`src/rtl/scsu_ocp_pkg.sv`:
```
//------------------------------------------------------------------------------
// Module : scsu_ocp_pkg
// Brief  : OCP command/response encodings, FSM state type and error data word
//          shared by the SCSU OCP master bridge.
// Rev    : 1.0
//------------------------------------------------------------------------------
`default_nettype none

package scsu_ocp_pkg;

    localparam logic [2:0] c_mcmd_idle = 3'd0;
    localparam logic [2:0] c_mcmd_wr   = 3'd1;
    localparam logic [2:0] c_mcmd_rd   = 3'd2;

    localparam logic [1:0] c_sresp_null = 2'd0;
    localparam logic [1:0] c_sresp_dva  = 2'd1;
    localparam logic [1:0] c_sresp_err  = 2'd3;

    localparam logic [15:0] c_err_data = 16'hDEAD;

    typedef enum logic [1:0] {
        ST_IDLE = 2'd0,
        ST_CMD  = 2'd1,
        ST_RESP = 2'd2,
        ST_DONE = 2'd3
    } state_t;

endpackage

`default_nettype wire

```
`src/rtl/scsu_ocp_mst.sv`:
```
//------------------------------------------------------------------------------
// Module : scsu_ocp_mst
// Brief  : Bridges the SCS16 external-bus request/done handshake onto a single
//          outstanding OCP master transaction (posted writes, reads with
//          response). Optional watchdog enabled by SCSU_OCP_TIMEOUT_EN.
// Rev    : 1.0
//------------------------------------------------------------------------------
`default_nettype none

module scsu_ocp_mst
    import scsu_ocp_pkg::*;
#(
    parameter int TIMEOUT_CYCLES = 255
) (
    input  logic        clk,
    input  logic        rst,
    input  logic        scs16_ext_bus_cs,
    input  logic [1:0]  scs16_ram_we,
    input  logic [23:0] scs16_ram_addr,
    input  logic [15:0] scs16_ram_wr_data,
    output logic        scs16_ext_bus_done,
    output logic [15:0] scs16_ext_rd_data,
    output logic [2:0]  scsu_m_ocp_mcmd,
    output logic [1:0]  scsu_m_ocp_mbyten,
    output logic [12:0] scsu_m_ocp_maddr,
    output logic [15:0] scsu_m_ocp_mdata,
    input  logic        ocp_scsu_m_scmdaccept,
    input  logic [1:0]  ocp_scsu_m_sresp,
    input  logic [15:0] ocp_scsu_m_sdata,
    output logic        bus_err,
    input  logic        bus_err_clr
);

    state_t      r_state;
    state_t      w_state_nxt;
    logic        r_prev_done;
    logic        r_is_wr;
    logic        w_is_wr_nxt;
    logic [2:0]  r_mcmd;
    logic [2:0]  w_mcmd_nxt;
    logic [1:0]  r_mbyten;
    logic [1:0]  w_mbyten_nxt;
    logic [12:0] r_maddr;
    logic [12:0] w_maddr_nxt;
    logic [15:0] r_mdata;
    logic [15:0] w_mdata_nxt;
    logic        r_done;
    logic        w_done_nxt;
    logic [15:0] r_rd_data;
    logic [15:0] w_rd_data_nxt;
    logic        r_bus_err;
    logic        w_err_set;
    logic        w_to_hit;
    logic        w_busy;

    assign w_busy = (r_state == ST_CMD) || (r_state == ST_RESP);

`ifdef SCSU_OCP_TIMEOUT_EN
    localparam int CNT_W = ($clog2(TIMEOUT_CYCLES + 1) > 8) ? $clog2(TIMEOUT_CYCLES + 1) : 8;

    logic [CNT_W-1:0] r_to_cnt;

    always_ff @(posedge clk or posedge rst) begin
        if (rst) begin
            r_to_cnt <= '0;
        end else if (r_state == ST_IDLE && w_state_nxt == ST_CMD) begin
            r_to_cnt <= '0;
        end else if (w_busy) begin
            r_to_cnt <= r_to_cnt + CNT_W'(1);
        end
    end

    // Count value at the edge closing the TIMEOUT_CYCLES-th busy cycle.
    assign w_to_hit = w_busy && (r_to_cnt == CNT_W'(TIMEOUT_CYCLES - 1));
`else
    logic w_unused_to_cfg;
    assign w_unused_to_cfg = |TIMEOUT_CYCLES;
    assign w_to_hit        = 1'b0;
`endif

    logic w_unused_addr;
    assign w_unused_addr = ^{scs16_ram_addr[23:14], scs16_ram_addr[0]};

    always_comb begin
        w_state_nxt   = r_state;
        w_is_wr_nxt   = r_is_wr;
        w_mcmd_nxt    = r_mcmd;
        w_mbyten_nxt  = r_mbyten;
        w_maddr_nxt   = r_maddr;
        w_mdata_nxt   = r_mdata;
        w_done_nxt    = 1'b0;
        w_rd_data_nxt = r_rd_data;
        w_err_set     = 1'b0;

        case (r_state)
            ST_IDLE: begin
                w_mcmd_nxt = c_mcmd_idle;
                // The request level is still high right after a completion.
                if (scs16_ext_bus_cs && !r_prev_done) begin
                    w_state_nxt  = ST_CMD;
                    w_is_wr_nxt  = (scs16_ram_we != 2'b00);
                    w_mcmd_nxt   = (scs16_ram_we != 2'b00) ? c_mcmd_wr : c_mcmd_rd;
                    w_mbyten_nxt = (scs16_ram_we != 2'b00) ? scs16_ram_we : 2'b11;
                    w_maddr_nxt  = scs16_ram_addr[13:1];
                    w_mdata_nxt  = scs16_ram_wr_data;
                end
            end

            ST_CMD: begin
                if (ocp_scsu_m_scmdaccept) begin
                    w_mcmd_nxt = c_mcmd_idle;
                    if (r_is_wr) begin
                        w_state_nxt = ST_DONE;
                        w_done_nxt  = 1'b1;
                    end else begin
                        w_state_nxt = ST_RESP;
                    end
                end else if (w_to_hit) begin
                    w_mcmd_nxt    = c_mcmd_idle;
                    w_state_nxt   = ST_DONE;
                    w_done_nxt    = 1'b1;
                    w_rd_data_nxt = c_err_data;
                    w_err_set     = 1'b1;
                end
            end

            ST_RESP: begin
                if (ocp_scsu_m_sresp == c_sresp_dva) begin
                    w_state_nxt   = ST_DONE;
                    w_done_nxt    = 1'b1;
                    w_rd_data_nxt = ocp_scsu_m_sdata;
                end else if (ocp_scsu_m_sresp != c_sresp_null || w_to_hit) begin
                    // Reserved code 2 is handled as an error response.
                    w_state_nxt   = ST_DONE;
                    w_done_nxt    = 1'b1;
                    w_rd_data_nxt = c_err_data;
                    w_err_set     = 1'b1;
                end
            end

            ST_DONE: begin
                w_state_nxt = ST_IDLE;
            end

            default: begin
                w_state_nxt = ST_IDLE;
                w_mcmd_nxt  = c_mcmd_idle;
            end
        endcase
    end

    always_ff @(posedge clk or posedge rst) begin
        if (rst) begin
            r_state     <= ST_IDLE;
            r_prev_done <= 1'b0;
            r_is_wr     <= 1'b0;
            r_mcmd      <= c_mcmd_idle;
            r_mbyten    <= 2'b00;
            r_maddr     <= 13'd0;
            r_mdata     <= 16'd0;
            r_done      <= 1'b0;
            r_rd_data   <= 16'd0;
            r_bus_err   <= 1'b0;
        end else begin
            r_state     <= w_state_nxt;
            r_prev_done <= (r_state == ST_DONE);
            r_is_wr     <= w_is_wr_nxt;
            r_mcmd      <= w_mcmd_nxt;
            r_mbyten    <= w_mbyten_nxt;
            r_maddr     <= w_maddr_nxt;
            r_mdata     <= w_mdata_nxt;
            r_done      <= w_done_nxt;
            r_rd_data   <= w_rd_data_nxt;
            if (w_err_set) begin
                r_bus_err <= 1'b1;
            end else if (bus_err_clr) begin
                r_bus_err <= 1'b0;
            end
        end
    end

    assign scs16_ext_bus_done = r_done;
    assign scs16_ext_rd_data  = r_rd_data;
    assign scsu_m_ocp_mcmd    = r_mcmd;
    assign scsu_m_ocp_mbyten  = r_mbyten;
    assign scsu_m_ocp_maddr   = r_maddr;
    assign scsu_m_ocp_mdata   = r_mdata;
    assign bus_err            = r_bus_err;

endmodule

`default_nettype wire

```
`config.mk`:
```
export PLATFORM = ihp-sg13g2
export DESIGN_NAME = scsu_ocp_mst
export DESIGN_NICKNAME = d
export VERILOG_FILES = /design/src/rtl/scsu_ocp_pkg.sv /design/src/rtl/scsu_ocp_mst.sv
export SDC_FILE = /design/constraint.sdc
export NUM_CORES = 1
export LEC_CHECK = 0
export BUFFER_PORTS_ARGS = -buffer_cell sg13g2_buf_4
export CAP_MARGIN = 30
export CORE_ASPECT_RATIO = 0.6
export CORE_MARGIN = 35
export CORE_UTILIZATION = 45
export CTS_BUF_LIST = sg13g2_buf_8
export DETAILED_ROUTE_END_ITERATION = 10
export GPL_ROUTABILITY_DRIVEN = 0
export GPL_TIMING_DRIVEN = 0
export PLACE_DENSITY = 0.78
export SYNTH_ARGS = -nofsm -noshare
export SYNTH_HDL_FRONTEND = slang
export SYNTH_SLANG_ARGS = --single-unit
```
`constraint.sdc`:
```
create_clock -name clk -period 4 [get_ports clk]
set_clock_uncertainty 0.1 [all_clocks]
set_input_delay 0.6 -clock clk [delete_from_list [all_inputs] [get_ports clk]]
set_output_delay 0.6 -clock clk [all_outputs]
set_load 0.005 [all_outputs]
```
`ihp-sg13g2_excerpts/config.mk`:
```
# Excerpt of ihp-sg13g2/config.mk
# A value set with ?= is a default, which the design's own settings replace.
export DONT_USE_CELLS += \
sg13g2_lgcp_1 \
sg13g2_sighold \
sg13g2_slgcp_1 \
sg13g2_dfrbp_2
export CORE_MARGIN ?= 17.5
export PLACE_DENSITY ?= 0.65
export MIN_ROUTING_LAYER    ?= Metal2
export MAX_ROUTING_LAYER    ?= Metal5
```
`ihp-sg13g2_excerpts/tech.lef`:
```
# Excerpt of ihp-sg13g2/lef/sg13g2_tech.lef
LAYER Metal1
  TYPE ROUTING ;
  DIRECTION HORIZONTAL ;
  PITCH 0.42 ;
  WIDTH 0.16 ;
END Metal1
LAYER Metal2
  TYPE ROUTING ;
  DIRECTION VERTICAL ;
  PITCH 0.48 ;
  WIDTH 0.20 ;
END Metal2
LAYER Metal3
  TYPE ROUTING ;
  DIRECTION HORIZONTAL ;
  PITCH 0.42 ;
  WIDTH 0.20 ;
END Metal3
LAYER Metal4
  TYPE ROUTING ;
  DIRECTION VERTICAL ;
  PITCH 0.48 ;
  WIDTH 0.20 ;
END Metal4
LAYER Metal5
  TYPE ROUTING ;
  DIRECTION HORIZONTAL ;
  PITCH 0.42 ;
  WIDTH 0.20 ;
END Metal5
# Excerpt of ihp-sg13g2/lef/sg13g2_stdcell.lef
SITE CoreSite
  CLASS CORE ;
  SIZE 0.48 BY 3.78 ;
END CoreSite
```
`ihp-sg13g2_excerpts/setRC.tcl`:
```
# Excerpt of ihp-sg13g2/setRC.tcl
# Resistance in kohm and capacitance in pF, per um of wire. Final timing uses extracted values instead.
set_layer_rc -layer Metal2 -resistance 2.53519E-03 -capacitance 1.69121E-04
set_layer_rc -layer Metal3 -resistance 1.54329E-03 -capacitance 1.82832E-04
set_layer_rc -layer Metal4 -resistance 6.31424E-04 -capacitance 1.66454E-04
set_layer_rc -layer Metal5 -resistance 6.84051E-04 -capacitance 8.57431E-05
set_wire_rc -signal -resistance 2.07259E-03 -capacitance 1.73072E-04
set_wire_rc -clock -resistance 2.48603E-03 -capacitance 1.44812E-04
```
`ihp-sg13g2_excerpts/cells.lib`:
```
/* An excerpt, not the whole library; the values are those that the flow read. Cells: for some kinds
   of gate, the type with the most instances after synthesis of run 1. It also covers part of the
   worst setup path after synthesis of run 1. Some of that path's arcs have their delay table, with
   only the index points near the path's slews and loads. Of an arc's conditions, only those that
   set its delay on the path are kept. Other cells, attributes and tables are omitted. */
/* ihp-sg13g2/lib/sg13g2_stdcell_typ_1p20V_25C.lib */
library (sg13g2_stdcell_typ_1p20V_25C) {
  delay_model : table_lookup;
  capacitive_load_unit (1,pf);
  leakage_power_unit : "1pW";
  time_unit : "1ns";
  voltage_unit : "1V";
  nom_temperature : 25;
  nom_voltage : 1.2;
  operating_conditions (sg13g2_stdcell_typ_1p20V_25C) {
    process : 1;
    temperature : 25;
    voltage : 1.2;
  }
  lu_table_template (TIMING_DELAY_7x7ds1) {
    variable_1 : input_net_transition;
    variable_2 : total_output_net_capacitance;
  }
  cell (sg13g2_a22oi_1) {
    area : 10.8486;
    cell_leakage_power : 138.865;
    pin (Y) {
      direction : "output";
      function : "!((A1*A2)+(B1*B2))";
    }
    pin (A1) {
      direction : "input";
      capacitance : 0.00310361;
      rise_capacitance : 0.00308057;
      fall_capacitance : 0.00312665;
    }
    pin (A2) {
      direction : "input";
      capacitance : 0.00309569;
      rise_capacitance : 0.00314706;
      fall_capacitance : 0.00304433;
    }
    pin (B1) {
      direction : "input";
      capacitance : 0.00303787;
      rise_capacitance : 0.00317505;
      fall_capacitance : 0.0029007;
    }
    pin (B2) {
      direction : "input";
      capacitance : 0.00301539;
      rise_capacitance : 0.00307879;
      fall_capacitance : 0.002952;
    }
  }
  cell (sg13g2_buf_8) {
    area : 23.5872;
    pin (X) {
      direction : "output";
      function : "A";
      timing () {
        related_pin : "A";
        timing_sense : positive_unate;
        timing_type : combinational;
        cell_rise (TIMING_DELAY_7x7ds1) {
          index_1 ("0.3294, 0.6408");
          index_2 ("0.001, 0.1872");
          values ( \
            "0.153844, 0.234287", \
            "0.202884, 0.292883" \
          );
        }
      }
    }
    pin (A) {
      direction : "input";
      capacitance : 0.00856578;
      rise_capacitance : 0.00870885;
      fall_capacitance : 0.00842272;
    }
  }
  cell (sg13g2_dfrbpq_1) {
    area : 48.9888;
    cell_leakage_power : 510.516;
    pin (Q) {
      direction : "output";
      function : "IQ";
    }
    pin (CLK) {
      direction : "input";
      capacitance : 0.00276968;
      rise_capacitance : 0.00296935;
      fall_capacitance : 0.00253673;
    }
    pin (D) {
      direction : "input";
      capacitance : 0.00141962;
      rise_capacitance : 0.00140953;
      fall_capacitance : 0.00142972;
    }
    pin (RESET_B) {
      direction : "input";
      capacitance : 0.00508666;
      rise_capacitance : 0.00509659;
      fall_capacitance : 0.00507838;
    }
    ff (IQ,IQN) {
      clear : "RESET_B'";
      clocked_on : "CLK";
      next_state : "D";
    }
  }
  cell (sg13g2_inv_1) {
    area : 5.4432;
    cell_leakage_power : 63.0032;
    pin (Y) {
      direction : "output";
      function : "!(A)";
      timing () {
        related_pin : "A";
        timing_sense : negative_unate;
        timing_type : combinational;
        cell_fall (TIMING_DELAY_7x7ds1) {
          index_1 ("0.0186, 0.0966");
          index_2 ("0.001, 0.0234");
          values ( \
            "0.0198838, 0.0721482", \
            "0.0396842, 0.11785" \
          );
        }
      }
    }
    pin (A) {
      direction : "input";
      capacitance : 0.00286745;
      rise_capacitance : 0.0029192;
      fall_capacitance : 0.00281571;
    }
  }
  cell (sg13g2_mux2_1) {
    area : 18.144;
    cell_leakage_power : 246.339;
    pin (X) {
      direction : "output";
      function : "(!S*A0)+(S*A1)";
      timing () {
        related_pin : "S";
        timing_sense : negative_unate;
        timing_type : combinational;
        when : "(A0 * !A1)";
        cell_fall (TIMING_DELAY_7x7ds1) {
          index_1 ("0.0186, 0.0966");
          index_2 ("0.001, 0.0234");
          values ( \
            "0.138607, 0.204684", \
            "0.171992, 0.237997" \
          );
        }
      }
    }
    pin (A0) {
      direction : "input";
      capacitance : 0.00278055;
      rise_capacitance : 0.00282301;
      fall_capacitance : 0.00273808;
    }
    pin (A1) {
      direction : "input";
      capacitance : 0.00288461;
      rise_capacitance : 0.0029269;
      fall_capacitance : 0.00284232;
    }
    pin (S) {
      direction : "input";
      capacitance : 0.00505031;
      rise_capacitance : 0.00509659;
      fall_capacitance : 0.00500403;
    }
  }
  cell (sg13g2_nor4_2) {
    area : 21.7728;
    pin (Y) {
      direction : "output";
      function : "!(A+B+C+D)";
      timing () {
        related_pin : "C";
        timing_sense : negative_unate;
        timing_type : combinational;
        cell_rise (TIMING_DELAY_7x7ds1) {
          index_1 ("0.0186, 0.0966");
          index_2 ("0.001, 0.0468");
          values ( \
            "0.0914896, 0.366506", \
            "0.115165, 0.392629" \
          );
        }
      }
    }
    pin (A) {
      direction : "input";
      capacitance : 0.00575888;
      rise_capacitance : 0.00569235;
      fall_capacitance : 0.0058254;
    }
    pin (B) {
      direction : "input";
      capacitance : 0.00571716;
      rise_capacitance : 0.00569981;
      fall_capacitance : 0.0057345;
    }
    pin (C) {
      direction : "input";
      capacitance : 0.00567206;
      rise_capacitance : 0.00570015;
      fall_capacitance : 0.00564397;
    }
    pin (D) {
      direction : "input";
      capacitance : 0.00553397;
      rise_capacitance : 0.00571868;
      fall_capacitance : 0.00534926;
    }
  }
  cell (sg13g2_o21ai_1) {
    area : 9.072;
    cell_leakage_power : 126.64;
    pin (Y) {
      direction : "output";
      function : "!((A1+A2)*B1)";
    }
    pin (A1) {
      direction : "input";
      capacitance : 0.00337155;
      rise_capacitance : 0.00346418;
      fall_capacitance : 0.00327892;
    }
    pin (A2) {
      direction : "input";
      capacitance : 0.0033406;
      rise_capacitance : 0.00352754;
      fall_capacitance : 0.00315366;
    }
    pin (B1) {
      direction : "input";
      capacitance : 0.00320963;
      rise_capacitance : 0.00329962;
      fall_capacitance : 0.00311964;
    }
  }
}
```
Use of the excerpt's cells after synthesis of run 1.
Cells by type: dfrbpq_1 (number 55, area 2694.4 sq um); inv_1 (number 34, area 185.1 sq um); mux2_1 (number 32, area 580.6 sq um); o21ai_1 (number 16, area 145.2 sq um); a22oi_1 (number 12, area 130.2 sq um); buf_8 (number 4, area 94.3 sq um); nor4_2 (number 1, area 21.8 sq um); types not in the excerpt (13) (number 21, area 186.9 sq um); all cells (number 175, area 4038.4 sq um).

Worst setup path after synthesis of run 1, arc by arc. Ideal clock, no wire load.

Path kind: input port to flip-flop. Arrival at the input port: 0.6000 ns.

Arc by arc: inv_1 (arc A -> Y, edges rise -> fall, slew at the input 0.0000 ns, fanout 2, output load 0.0081 pF, arc delay 0.0297 ns, output arrival 0.6297 ns); nor4_2 (arc C -> Y, edges fall -> rise, slew at the input 0.0273 ns, fanout 5, output load 0.0363 pF, arc delay 0.3064 ns, output arrival 0.9361 ns); buf_8 (arc A -> X, edges rise -> rise, slew at the input 0.3585 ns, fanout 10, output load 0.0510 pF, arc delay 0.1802 ns, output arrival 1.1164 ns); mux2_1 (arc S -> X, edges rise -> fall, slew at the input 0.0522 ns, fanout 1, output load 0.0014 pF, arc delay 0.1542 ns, output arrival 1.2706 ns).

Data arrival time: 1.2706 ns. Required time: 3.7782 ns. Slack: 2.5076 ns.

==> reports/qor.txt, run 1 <==
Status - completed
Core Area - 0.008295 mm2
CTS Hold Bufs - 0
Critical path type - input port to flip-flop
DRC - 0
Area growth syn-to-layout - 45.28%
Synth Warn # - 1
Final ANT Viol Nets - 0
Most common cell in the netlist - dfrbpq_1
Die X - 192.3 um
Synth Register Bits - 55
First-pass GRT wire length - 14070 um
Worst endpoint required time - 3.96 ns
Max-fanout violation count - 0
Primary FF master, synth - dfrbpq_1
P_int - 0.001640 W
Top-area cell type share of the netlist area - 0.6672
Fin cells - 303
Worst-margin pin slew - 0.4559 ns
Root buf cell - buf_8
Post-CTS Setup Inserts - 0
Sequential cell area - 0.002694 mm2
Number of global-route vias before repair - 1769
Tcrit/Tclk final - 0.4374
# resized after CTS - 0
Sw frac - 0.2018
TritonRoute pass-1 iters - 4
Fill cells - 358
Flop-to-flop setup slack - 2.51 ns
Multi-input gate area - 0.001034 mm2
Clock power frac - 0.141
Finished Cell Area - 0.005868 mm2
Final Max Slew Viols - 0
Power per cell area - 350.1 mW/mm2
Syn nets - 240
Mapped cell area - 0.004039 mm2
DIE HEIGHT - 143.4 um
Rows - 18
Synth top cells by count - dfrbpq_1 (55), inv_1 (34), mux2_1 (32)
Drt wl/cell - 33.92 um
Slew margin rel. - 0.8182
Sw power - 0.0004145 W
Hold WS - 0.1967 ns
Combinational fraction of design power - 0.298
Clock Path Buffers - 2
Post-synthesis sequential area ratio - 0.6672
CTS buffer count - 9
TAP cells - 0
Final setup viols - 0
Post-detail-place hpwl - 8971 um
Placed Area - 0.005650 mm2
Routed vias/inst - 5.205
CTS tree - done
Metal3 WL - 5608 um
1st-iter DRT viols - 47
Netlist cell types - 20
IO Count - 117
Register share of total power - 0.562
Share of layout cells above drive strength 1 - 0.3927
Htree depth - 3
Critical path arrival - 1.71 ns
Clock Sinks - 55
Max Fclk - 0.5716 GHz
Top cells by area, synth - dfrbpq_1 (67%), mux2_1 (14%), inv_1 (4.6%)
Maxcap violations - 0
LEAKAGE - 208.6 nW
Dominant cell type by area after synthesis - dfrbpq_1
Startpoint types - input port
Final WL - 10280 um
Vias post-DR - 1577
Initial Util - 0.4869
RSZ-0062 raised after global routing - no
Hold crit path type - flip-flop to flip-flop
Hold Fails Final Rpt - 0
DR top layer - Metal4
Largest net degree at the start of global routing - 9
Initial antenna violation count - 0
Syn Area/Cell - 23.08 um2
Metal2 wire length - 4653 um
IO buf count - 104
Max IR drop VDD - 2935 uV
Clk pin slew, worst setup/hold paths - 0.03 ns
DR WL Metal4 - 18 um
Setup TNS - 0 ns
CP Max Fanout - 8
Fin nets - 369
Post-synthesis cell count - 175
Minimum clock period - 1.750 ns
Die footprint - 0.02757 mm2
Diode count - 0
Total GRT Usage - 0.04914
Setup crit end kind - flip-flop
Placed Cells incl. Taps - 293
Clock Latency Late Sink - 0.17 ns
GRT Residual Overflow - 0
==> cells by family after synthesis <==
group,count (synthesis),synth area share
flops,55,0.6672
buf+inv,41,0.07503
mux,32,0.1438
compound gates,28,0.06818
simple gates,18,0.04403
other cells,1,0.001797
==> cells in the final DEF (no fill, tap or decap) <==
cell type	n
or4_1	1
nor2_1	2
tielo	1
nand3b_1	1
and2_1	1
buf_1	16
or2_1	1
nor4_2	1
o21ai_1	16
nor3_1	1
dfrbpq_1	55
buf_4	104
nand2_1	2
buf_2	1
a22oi_1	12
mux2_1	32
nand2b_1	4
inv_1	35
nand3_1	1
buf_8	13
nor2b_1	3
==> critical path, stage by stage <==
cell and delay (ns):
buf_4 0.06, inv_1 0.04, nor4_2 0.39, buf_8 0.18, buf_1 0.21, mux2_1 0.22
==> cell type report <==
type | count | area share
clock buffers | 9 | 0.03618
tie cells | 1 | 0.001237
repair buffers | 118 | 0.2746
clock inverters | 1 | 0.0009276
plain buffers | 7 | 0.02010
flip-flops and latches | 55 | 0.4592
inverters | 34 | 0.03154
multi-input cells | 78 | 0.1763
==> per-layer routing <==
layer	vias to the layer above	global-route usage
Metal1	876	-
Metal2	695	0.1003
Metal3	6	0.09626
Metal4	0	0
Metal5	-	0
==> registers in the layout (all words and copies together) (netlist names) <==
name / count
scs16_ext_bus_done: 1
r_state: 2
r_prev_done: 1
scs16_ext_rd_data: 16
scsu_m_ocp_maddr: 13
scsu_m_ocp_mbyten: 2
scsu_m_ocp_mdata: 16
r_is_wr: 1
scsu_m_ocp_mcmd: 2
bus_err: 1
==> power by group through the flow <==
| stage | combinational [W] | clock, W | sequential [W] |
|---|---|---|---|
| global placement | 0.000614 | 0 | 0.00116 |
| detailed placement | 0.000631 | 0 | 0.00116 |
| floorplan | 0.000249 | 0 | 0.00114 |
| global route | 0.000666 | 0.000309 | 0.00117 |
| CTS | 0.000631 | 0.000295 | 0.00116 |
| finish | 0.000611 | 0.000289 | 0.00115 |
==> per-stage QoR <==
step           worst slack (ns)  power [W]    util
6_report                  2.250   0.002054  0.7073
5_1_grt                   2.157   0.002146  0.7073
4_1_cts                   2.229   0.002083  0.7073
3_5_place_dp              2.038   0.001790  0.6811
3_3_place_gp              1.721   0.001771  0.6689
2_1_floorplan             2.129   0.001393       -
==> worst paths after layout <==
| kind | from | to | cells after the start |
|---|---|---|---|
| setup reg to reg | r_state[1] | scsu_m_ocp_maddr[8] | 5 |
| max in group asynchronous | rst | scsu_m_ocp_mdata[5] | 5 |
| hold reg to reg | scs16_ext_rd_data[4] | scs16_ext_rd_data[4] | 2 |
| hold / removal | scs16_ext_rd_data[4] | scs16_ext_rd_data[4] | 2 |
| min in group asynchronous | rst | scsu_m_ocp_maddr[2] | 4 |
| setup / recovery | scs16_ext_bus_cs | scsu_m_ocp_maddr[8] | 6 |
Note: power is estimated with default switching activity, not from simulation.
==> inputs of run 2 (changes only) <==
--- a/config.mk
+++ b/config.mk
@@ -5,16 +5,17 @@
 export SDC_FILE = /design/constraint.sdc
 export NUM_CORES = 1
 export LEC_CHECK = 0
+export ABC_AREA = 1
 export BUFFER_PORTS_ARGS = -buffer_cell sg13g2_buf_4
 export CAP_MARGIN = 30
 export CORE_ASPECT_RATIO = 0.6
 export CORE_MARGIN = 35
-export CORE_UTILIZATION = 45
+export CORE_UTILIZATION = 44
 export CTS_BUF_LIST = sg13g2_buf_8
 export DETAILED_ROUTE_END_ITERATION = 10
 export GPL_ROUTABILITY_DRIVEN = 0
 export GPL_TIMING_DRIVEN = 0
-export PLACE_DENSITY = 0.78
+export PLACE_DENSITY = 0.79
 export SYNTH_ARGS = -nofsm -noshare
 export SYNTH_HDL_FRONTEND = slang
 export SYNTH_SLANG_ARGS = --single-unit
==> constraint.sdc (replaced) <==
create_clock -name clk -period 1.4 [get_ports clk]
set_clock_uncertainty 0.1 [all_clocks]
set_input_delay 0.21 -clock clk [delete_from_list [all_inputs] [get_ports clk]]
set_output_delay 0.21 -clock clk [all_outputs]
set_load 0.005 [all_outputs]
==> run 2 against run 1 <==
Net effect:
- clock power grew to 2.9 times the previous value
- critical endpoint is now scsu_m_ocp_mbyten[0]
- combinational power rose to 2.8 times the previous value
- utilization decreased by 3.2 points
==> reports/qor.txt, run 2 <==
Post-layout util - 0.6753 (-0.03204)
Die X - 198 um (+3.0%)
Core Area - 0.009170 mm2 (+11%)
Final WL - 11450 um (+11%)
Number of global-route vias before repair - 2157 (+22%)
Setup crit end kind - flip-flop
Hold WS - 0.09525 ns (-0.1015 ns)
Root buf cell - buf_8
GRT Residual Overflow - 0 (unchanged)
Final setup viols - 0 (unchanged)
Die footprint - 0.02907 mm2 (+5.4%)
CTS tree - done
CTS buffer count - 9 (unchanged)
Most frequent cells in the layout - buf_4 (106), inv_1 (69), dfrbpq_1 (55)
Status - completed
Synth top cells by count - inv_1 (69), dfrbpq_1 (55), nand2_1 (44)
Minimum clock period - 1.252 ns
Setup TNS - 0 ns (unchanged)
Area growth syn-to-layout - 43.16%
Final ANT Viol Nets - 0 (unchanged)
Commonest non-fill, non-tap cell in the layout - buf_4
Critical path type - flip-flop to flip-flop
Netlist cell types - 18 (-10%)
TritonRoute pass-1 iters - 4 (unchanged)
Diode count - 0 (unchanged)
TAP cells - 0 (unchanged)
Fin nets - 451 (+22%)
CP Max Fanout - 8 (unchanged)
Post-synthesis sequential area ratio - 0.6230 (-0.04423)
Dominant cell type by area after synthesis - dfrbpq_1
Placed Cells incl. Taps - 375 (+28%)
Max-fanout violation count - 0 (unchanged)
Htree depth - 3 (unchanged)
Synth Warn # - 1 (unchanged)
LEAKAGE - 239.5 nW (+15%)
Clock Path Buffers - 2 (unchanged)
Critical path arrival - 1.20 ns (-0.51 ns)
Most common cell in the netlist - inv_1
Post-CTS Setup Inserts - 0 (unchanged)
IO buf count - 104 (unchanged)
Final Max Slew Viols - 0 (unchanged)
CTS Hold Bufs - 0 (unchanged)
Slew margin rel. - 0.9044 (+0.08619)
Post-detail-place hpwl - 9917 um (+11%)
Power per cell area - 945.2 mW/mm2 (+170%)
Post-synthesis cell count - 253 (+45%)
DRC - 0 (unchanged)
Share of layout cells above drive strength 1 - 0.3455 (-0.04728)
Initial Util - 0.4717 (-0.01517)
Worst endpoint required time - 1.35 ns (-2.61 ns)
Max IR drop VDD - 11110 uV (+280%)
Cells on worst reg2reg path - 8 (+3)
Max Fclk - 0.7990 GHz
DIE HEIGHT - 146.8 um (+2.4%)
Synth Register Bits - 55 (unchanged)
Fin cells - 385 (+27%)
Maxcap violations - 0 (unchanged)
Clock Sinks - 55 (unchanged)
Largest net degree at the start of global routing - 9 (unchanged)
Top-area cell type share of the netlist area - 0.6230 (-0.04423)
Vias post-DR - 1940 (+23%)
Initial antenna violation count - 0 (unchanged)
Rows - 19 (+1)
Tcrit/Tclk final - 0.8939
RSZ-0062 raised after global routing - no
Syn nets - 318 (+33%)
Hold depth - 3 (+1)
Hold crit path type - input port to flip-flop
Primary FF master, synth - dfrbpq_1
1st-iter DRT viols - 90 (+91%)
# resized after CTS - 1 (+1)
Top cells by area, synth - dfrbpq_1 (62%), o21ai_1 (8.8%), inv_1 (8.7%)
Total GRT Usage - 0.05313 (+0.003996)
IO Count - 117 (unchanged)
Fill cells - 448 (+25%)
First-pass GRT wire length - 16570 um (+18%)
Startpoint types - flip-flop
Clock Latency Late Sink - 0.18 ns (about the same)
Routed vias/inst - 5.039 (-3.2%)
Worst-margin pin slew - 0.2398 ns (-0.2161 ns)
Hold Fails Final Rpt - 0 (unchanged)
Drt wl/cell - 29.74 um (-12%)
Clk pin slew, worst setup/hold paths - 0.03 ns (about the same)
Syn Area/Cell - 17.10 um2 (-26%)
Mapped cell area - 0.004326 mm2 (+7.1%)
## run 2: cell count changes after synthesis, moves of 3 or more
cell	change
nand2_1	+42
o21ai_1	+26
nand2_2	+3
mux2_1	-32
inv_1	+35
nor2_2	+4
nor2_1	+4
## run 2: kinds of logic (layout without fill, tap and decap cells)
family / after synthesis / in the layout / synth area share
flops: 55 / 55 / 0.6230
compound gates: 55 / 55 / 0.1199
buf+inv: 81 / 213 / 0.1456
simple gates: 61 / 61 / 0.1099
other cells: 1 / 1 / 0.001678
## run 2: power breakdown
part / switching [W] / internal, W / total [W]
clock: 0.000358 / 0.000475 / 0.000833
combinational: 0.000720 / 0.00102 / 0.00174
sequential: 0.000259 / 0.00302 / 0.00328
total: 0.00134 / 0.00452 / 0.00585
## run 2: layout make-up
type                    instances  area (um2)  area share
flip-flops and latches         55        2694      0.4351
repair buffers                122        1647      0.2660
multi-input cells             116       994.3      0.1606
inverters                      71       391.9     0.06329
plain buffers                  10       239.5     0.03868
clock buffers                   9       212.3     0.03428
tie cells                       1       7.258    0.001172
clock inverters                 1       5.443   0.0008790
## run 2: layer usage
layer   GRT usage  wire length (um)  vias to the layer above
Metal2     0.1236              6016                      860
Metal4          0                49                        0
Metal5          0                 0                        -
Metal3    0.09197              5382                       15
Metal1          -                 -                     1065
## run 2: final timing paths
check | slack, ns | startpoint | end
worst min register to register | 0.19 | scsu_m_ocp_mdata[2] | scsu_m_ocp_mdata[2]
max in group asynchronous | 0.35 | rst | scs16_ext_rd_data[13]
worst min-delay path | 0.1 | ocp_scsu_m_sdata[2] | scs16_ext_rd_data[2]
worst max-delay path | 0.15 | r_state[0] | scsu_m_ocp_mbyten[0]
worst max register to register | 0.15 | r_state[0] | scsu_m_ocp_mbyten[0]
min in group asynchronous | 0.30 | rst | scsu_m_ocp_mdata[3]
## run 2: worst max-delay path: stages (launching register included)
cell      delay, ns
dfrbpq_1       0.26
nor2_2         0.08
nand2_2        0.05
buf_8          0.07
buf_4          0.15
buf_16         0.10
buf_1          0.17
nand2_1        0.09
o21ai_1        0.05
## run 2: stage by stage
stage	total power (W)	worst slack, ns	instance area (um2)
4_1_cts	0.005937	0.05731	6187
5_1_grt	0.006166	0.04341	6193
3_5_place_dp	0.005100	-0.1194	5968
2_1_floorplan	0.003935	0.4087	4327
6_report	0.005853	0.1485	6193
3_3_place_gp	0.004977	0.1431	5837
==> inputs of run 3 (changes only) <==
--- a/config.mk
+++ b/config.mk
@@ -11,7 +11,8 @@
 export CORE_ASPECT_RATIO = 0.6
 export CORE_MARGIN = 35
 export CORE_UTILIZATION = 44
-export CTS_BUF_LIST = sg13g2_buf_8
+export CTS_BUF_LIST = sg13g2_buf_2
+export CTS_CLUSTER_SIZE = 7
 export DETAILED_ROUTE_END_ITERATION = 10
 export GPL_ROUTABILITY_DRIVEN = 0
 export GPL_TIMING_DRIVEN = 0
==> run 3 against run 2 <==
Net effect:
- wire length increased by 5.6%
- critical path depth fell by 1
- die area is the same
- global-route usage about the same
- non-clock buffer count grew 33
- clock power is 48% lower
- largest power group unchanged
- highest routed layer unchanged
==> reports/qor.txt, run 3 (same netlist as run 2, synthesis figures left out) <==
Max IR drop VDD - 8470 uV (-24%)
Fill cells - 406 (-9.4%)
Final worst slack - 0.1559 ns (+0.007407 ns)
Number of global-route vias before repair - 2231 (+3.4%)
P_int - 0.004198 W (-7.0%)
Minimum clock period - 1.244 ns (-0.007407 ns)
Worst endpoint required time - 1.42 ns (+0.07 ns)
Clock Sinks - 55 (unchanged)
Crit-path leading delay family - buffers and inverters
Area growth syn-to-layout - 52.68%
TAP cells - 0 (unchanged)
Sw frac - 0.2386 (+0.009987)
Hold depth - 3 (unchanged)
Largest net degree at the start of global routing - 9 (unchanged)
Maxcap violations - 0 (unchanged)
Sw power - 0.001315 W (-1.7%)
Place WS - -0.1194 ns (unchanged)
Slew margin rel. - 0.9047 (about the same)
Combinational fraction of design power - 0.329 (+0.032)
Fin nets - 484 (+7.3%)
Core Area - 0.009170 mm2 (unchanged)
Die X - 198 um (unchanged)
Initial Util - 0.4717 (unchanged)
GRT Residual Overflow - 0 (unchanged)
Post-detail-place hpwl - 9917 um (unchanged)
Clock power frac - 0.079 (-0.063)
LEAKAGE - 223.3 nW (-6.8%)
Drt wl/cell - 28.93 um (-2.7%)
Setup crit end kind - flip-flop
Final Max Slew Viols - 0 (unchanged)
DRC - 0 (unchanged)
Routed vias/inst - 4.947 (-1.8%)
Flop-to-flop setup slack - 0.16 ns (about the same)
Vias post-DR - 2068 (+6.6%)
Worst Path Buf+Inv - 4 (unchanged)
Final setup viols - 0 (unchanged)
Max Fclk - 0.8038 GHz (+0.60%)
1st-iter DRT viols - 106 (+18%)
Critical path's slowest cell - dfrbpq_2
Max-fanout violation count - 0 (unchanged)
Critical path type - flip-flop to flip-flop
Root buf cell - buf_2
Clk pin slew, worst setup/hold paths - 0.08 ns (+0.05 ns)
Hold path endpoint - scs16_ext_rd_data[6]
Final ANT Viol Nets - 0 (unchanged)
Share of layout cells above drive strength 1 - 0.3230 (-0.02249)
Critical path arrival - 1.27 ns (+0.07 ns)
Clock Path Buffers - 2 (unchanged)
Diode count - 0 (unchanged)
First-pass GRT wire length - 16890 um (+2.0%)
Critical-path cell list - nor2_2 -> nand2_2 -> buf_8 -> buf_4 -> buf_16 -> buf_1 -> o21ai_1
Startpoint types - flip-flop
Worst Min Path Start - ocp_scsu_m_sdata[6]
Die footprint - 0.02907 mm2 (unchanged)
Clock Latency Late Sink - 0.27 ns (+0.09 ns)
Initial antenna violation count - 0 (unchanged)
TritonRoute pass-1 iters - 4 (unchanged)
CTS tree - done
Critical path startpoint - r_state[0]
DIE HEIGHT - 146.8 um (unchanged)
Tcrit/Tclk final - 0.8887 (-0.005291)
Final WL - 12090 um (+5.6%)
CP max stage delay - 0.24 ns (-0.02 ns)
CP Max Fanout - 8 (unchanged)
IO Count - 117 (unchanged)
Reg-to-Reg End - scsu_m_ocp_maddr[1]
CTS buffer count - 9 (unchanged)
Status - completed
Hold Fails Final Rpt - 0 (unchanged)
Commonest non-fill, non-tap cell in the layout - buf_4
FF-to-FF Start - r_state[0]
RSZ-0062 raised after global routing - no
Cells on worst reg2reg path - 7 (-1)
Rows - 19 (unchanged)
Hold crit path type - input port to flip-flop
Worst-margin pin slew - 0.2389 ns (-0.0008378 ns)
Total GRT Usage - 0.05350 (+0.0003637)
Register share of total power - 0.592 (+0.031)
IO buf count - 104 (unchanged)
Htree depth - 3 (unchanged)
Most frequent cells in the layout - buf_4 (106), inv_1 (69), dfrbpq_1 (54)
Tot Pwr - 0.005513 W (-5.8%)
Power per cell area - 834.8 mW/mm2 (-12%)
==> run 3: final cells by class <==
class                      count  area [um2]  share of cell area
inverter                      71       391.9             0.05934
clock buffer                   9       81.65             0.01236
clock inverter                 1       5.443           0.0008242
tie                            1       7.258            0.001099
timing repair buffer         155        2188              0.3313
buffer                        10       239.5             0.03626
sequential                    55        2696              0.4082
multi-input combinational    116       994.3              0.1505
==> run 3: worst max-delay path by stage <==
stage	to	cells past startpoint
after global routing	scsu_m_ocp_maddr[0]	7
after detailed placement	scsu_m_ocp_mdata[8]	10
after floorplan	bus_err	1
final	scsu_m_ocp_maddr[1]	7
after global placement	scsu_m_ocp_maddr[8]	2
after CTS	scsu_m_ocp_mdata[1]	7
==> run 3: worst min-delay path, cell delays in order <==
cell	delay, ns
buf_4	0.06
inv_1	0.03
o21ai_1	0.05
==> run 3: layer usage <==
| metal | global-route usage | up-vias | routed length, um | part of all wire |
|---|---|---|---|---|
| Metal5 | 0 | - | 0 | 0 |
| Metal4 | 0.001340 | 0 | 93 | 0.0077 |
| Metal3 | 0.09245 | 12 | 5440 | 0.45 |
| Metal2 | 0.1233 | 927 | 6560 | 0.54 |
| Metal1 | - | 1129 | - | - |
==> run 3: power groups by stage <==
stage / clock network, W / registers [W] / logic (W)
6_report: 0.000435 / 0.00326 / 0.00182
5_1_grt: 0.000501 / 0.00330 / 0.00201
4_1_cts: 0.000446 / 0.00326 / 0.00182
3_5_place_dp: 0 / 0.00330 / 0.00180
3_3_place_gp: 0 / 0.00327 / 0.00171
2_1_floorplan: 0 / 0.00324 / 0.000691
==> run 3: per-stage QoR <==
| step | cell area, um2 | utilization | hold WS, ns | std cells | TNS (ns) |
|---|---|---|---|---|---|
| final | 6604 | 0.7202 | 0.01376 | 418 | 0 |
| after CTS | 6285 | 0.6854 | 0.0002016 | 399 | 0 |
| after global routing | 6604 | 0.7202 | -0.01625 | 418 | 0 |
| after global placement | 5837 | 0.6365 | 0.1794 | 357 | 0 |
| after floorplan | 4327 | - | 0.1739 | 253 | 0 |
| after detailed placement | 5968 | 0.6508 | 0.1847 | 375 | -2.353 |
==> run 3: what timing repair did <==
action / CTS / global route
hold buffers: 14 / 19
setup buffers: 0 / 0
hold endpoints to repair: 14 / 19
setup endpoints to repair: 28 / 24
resized for setup: 1 / 3
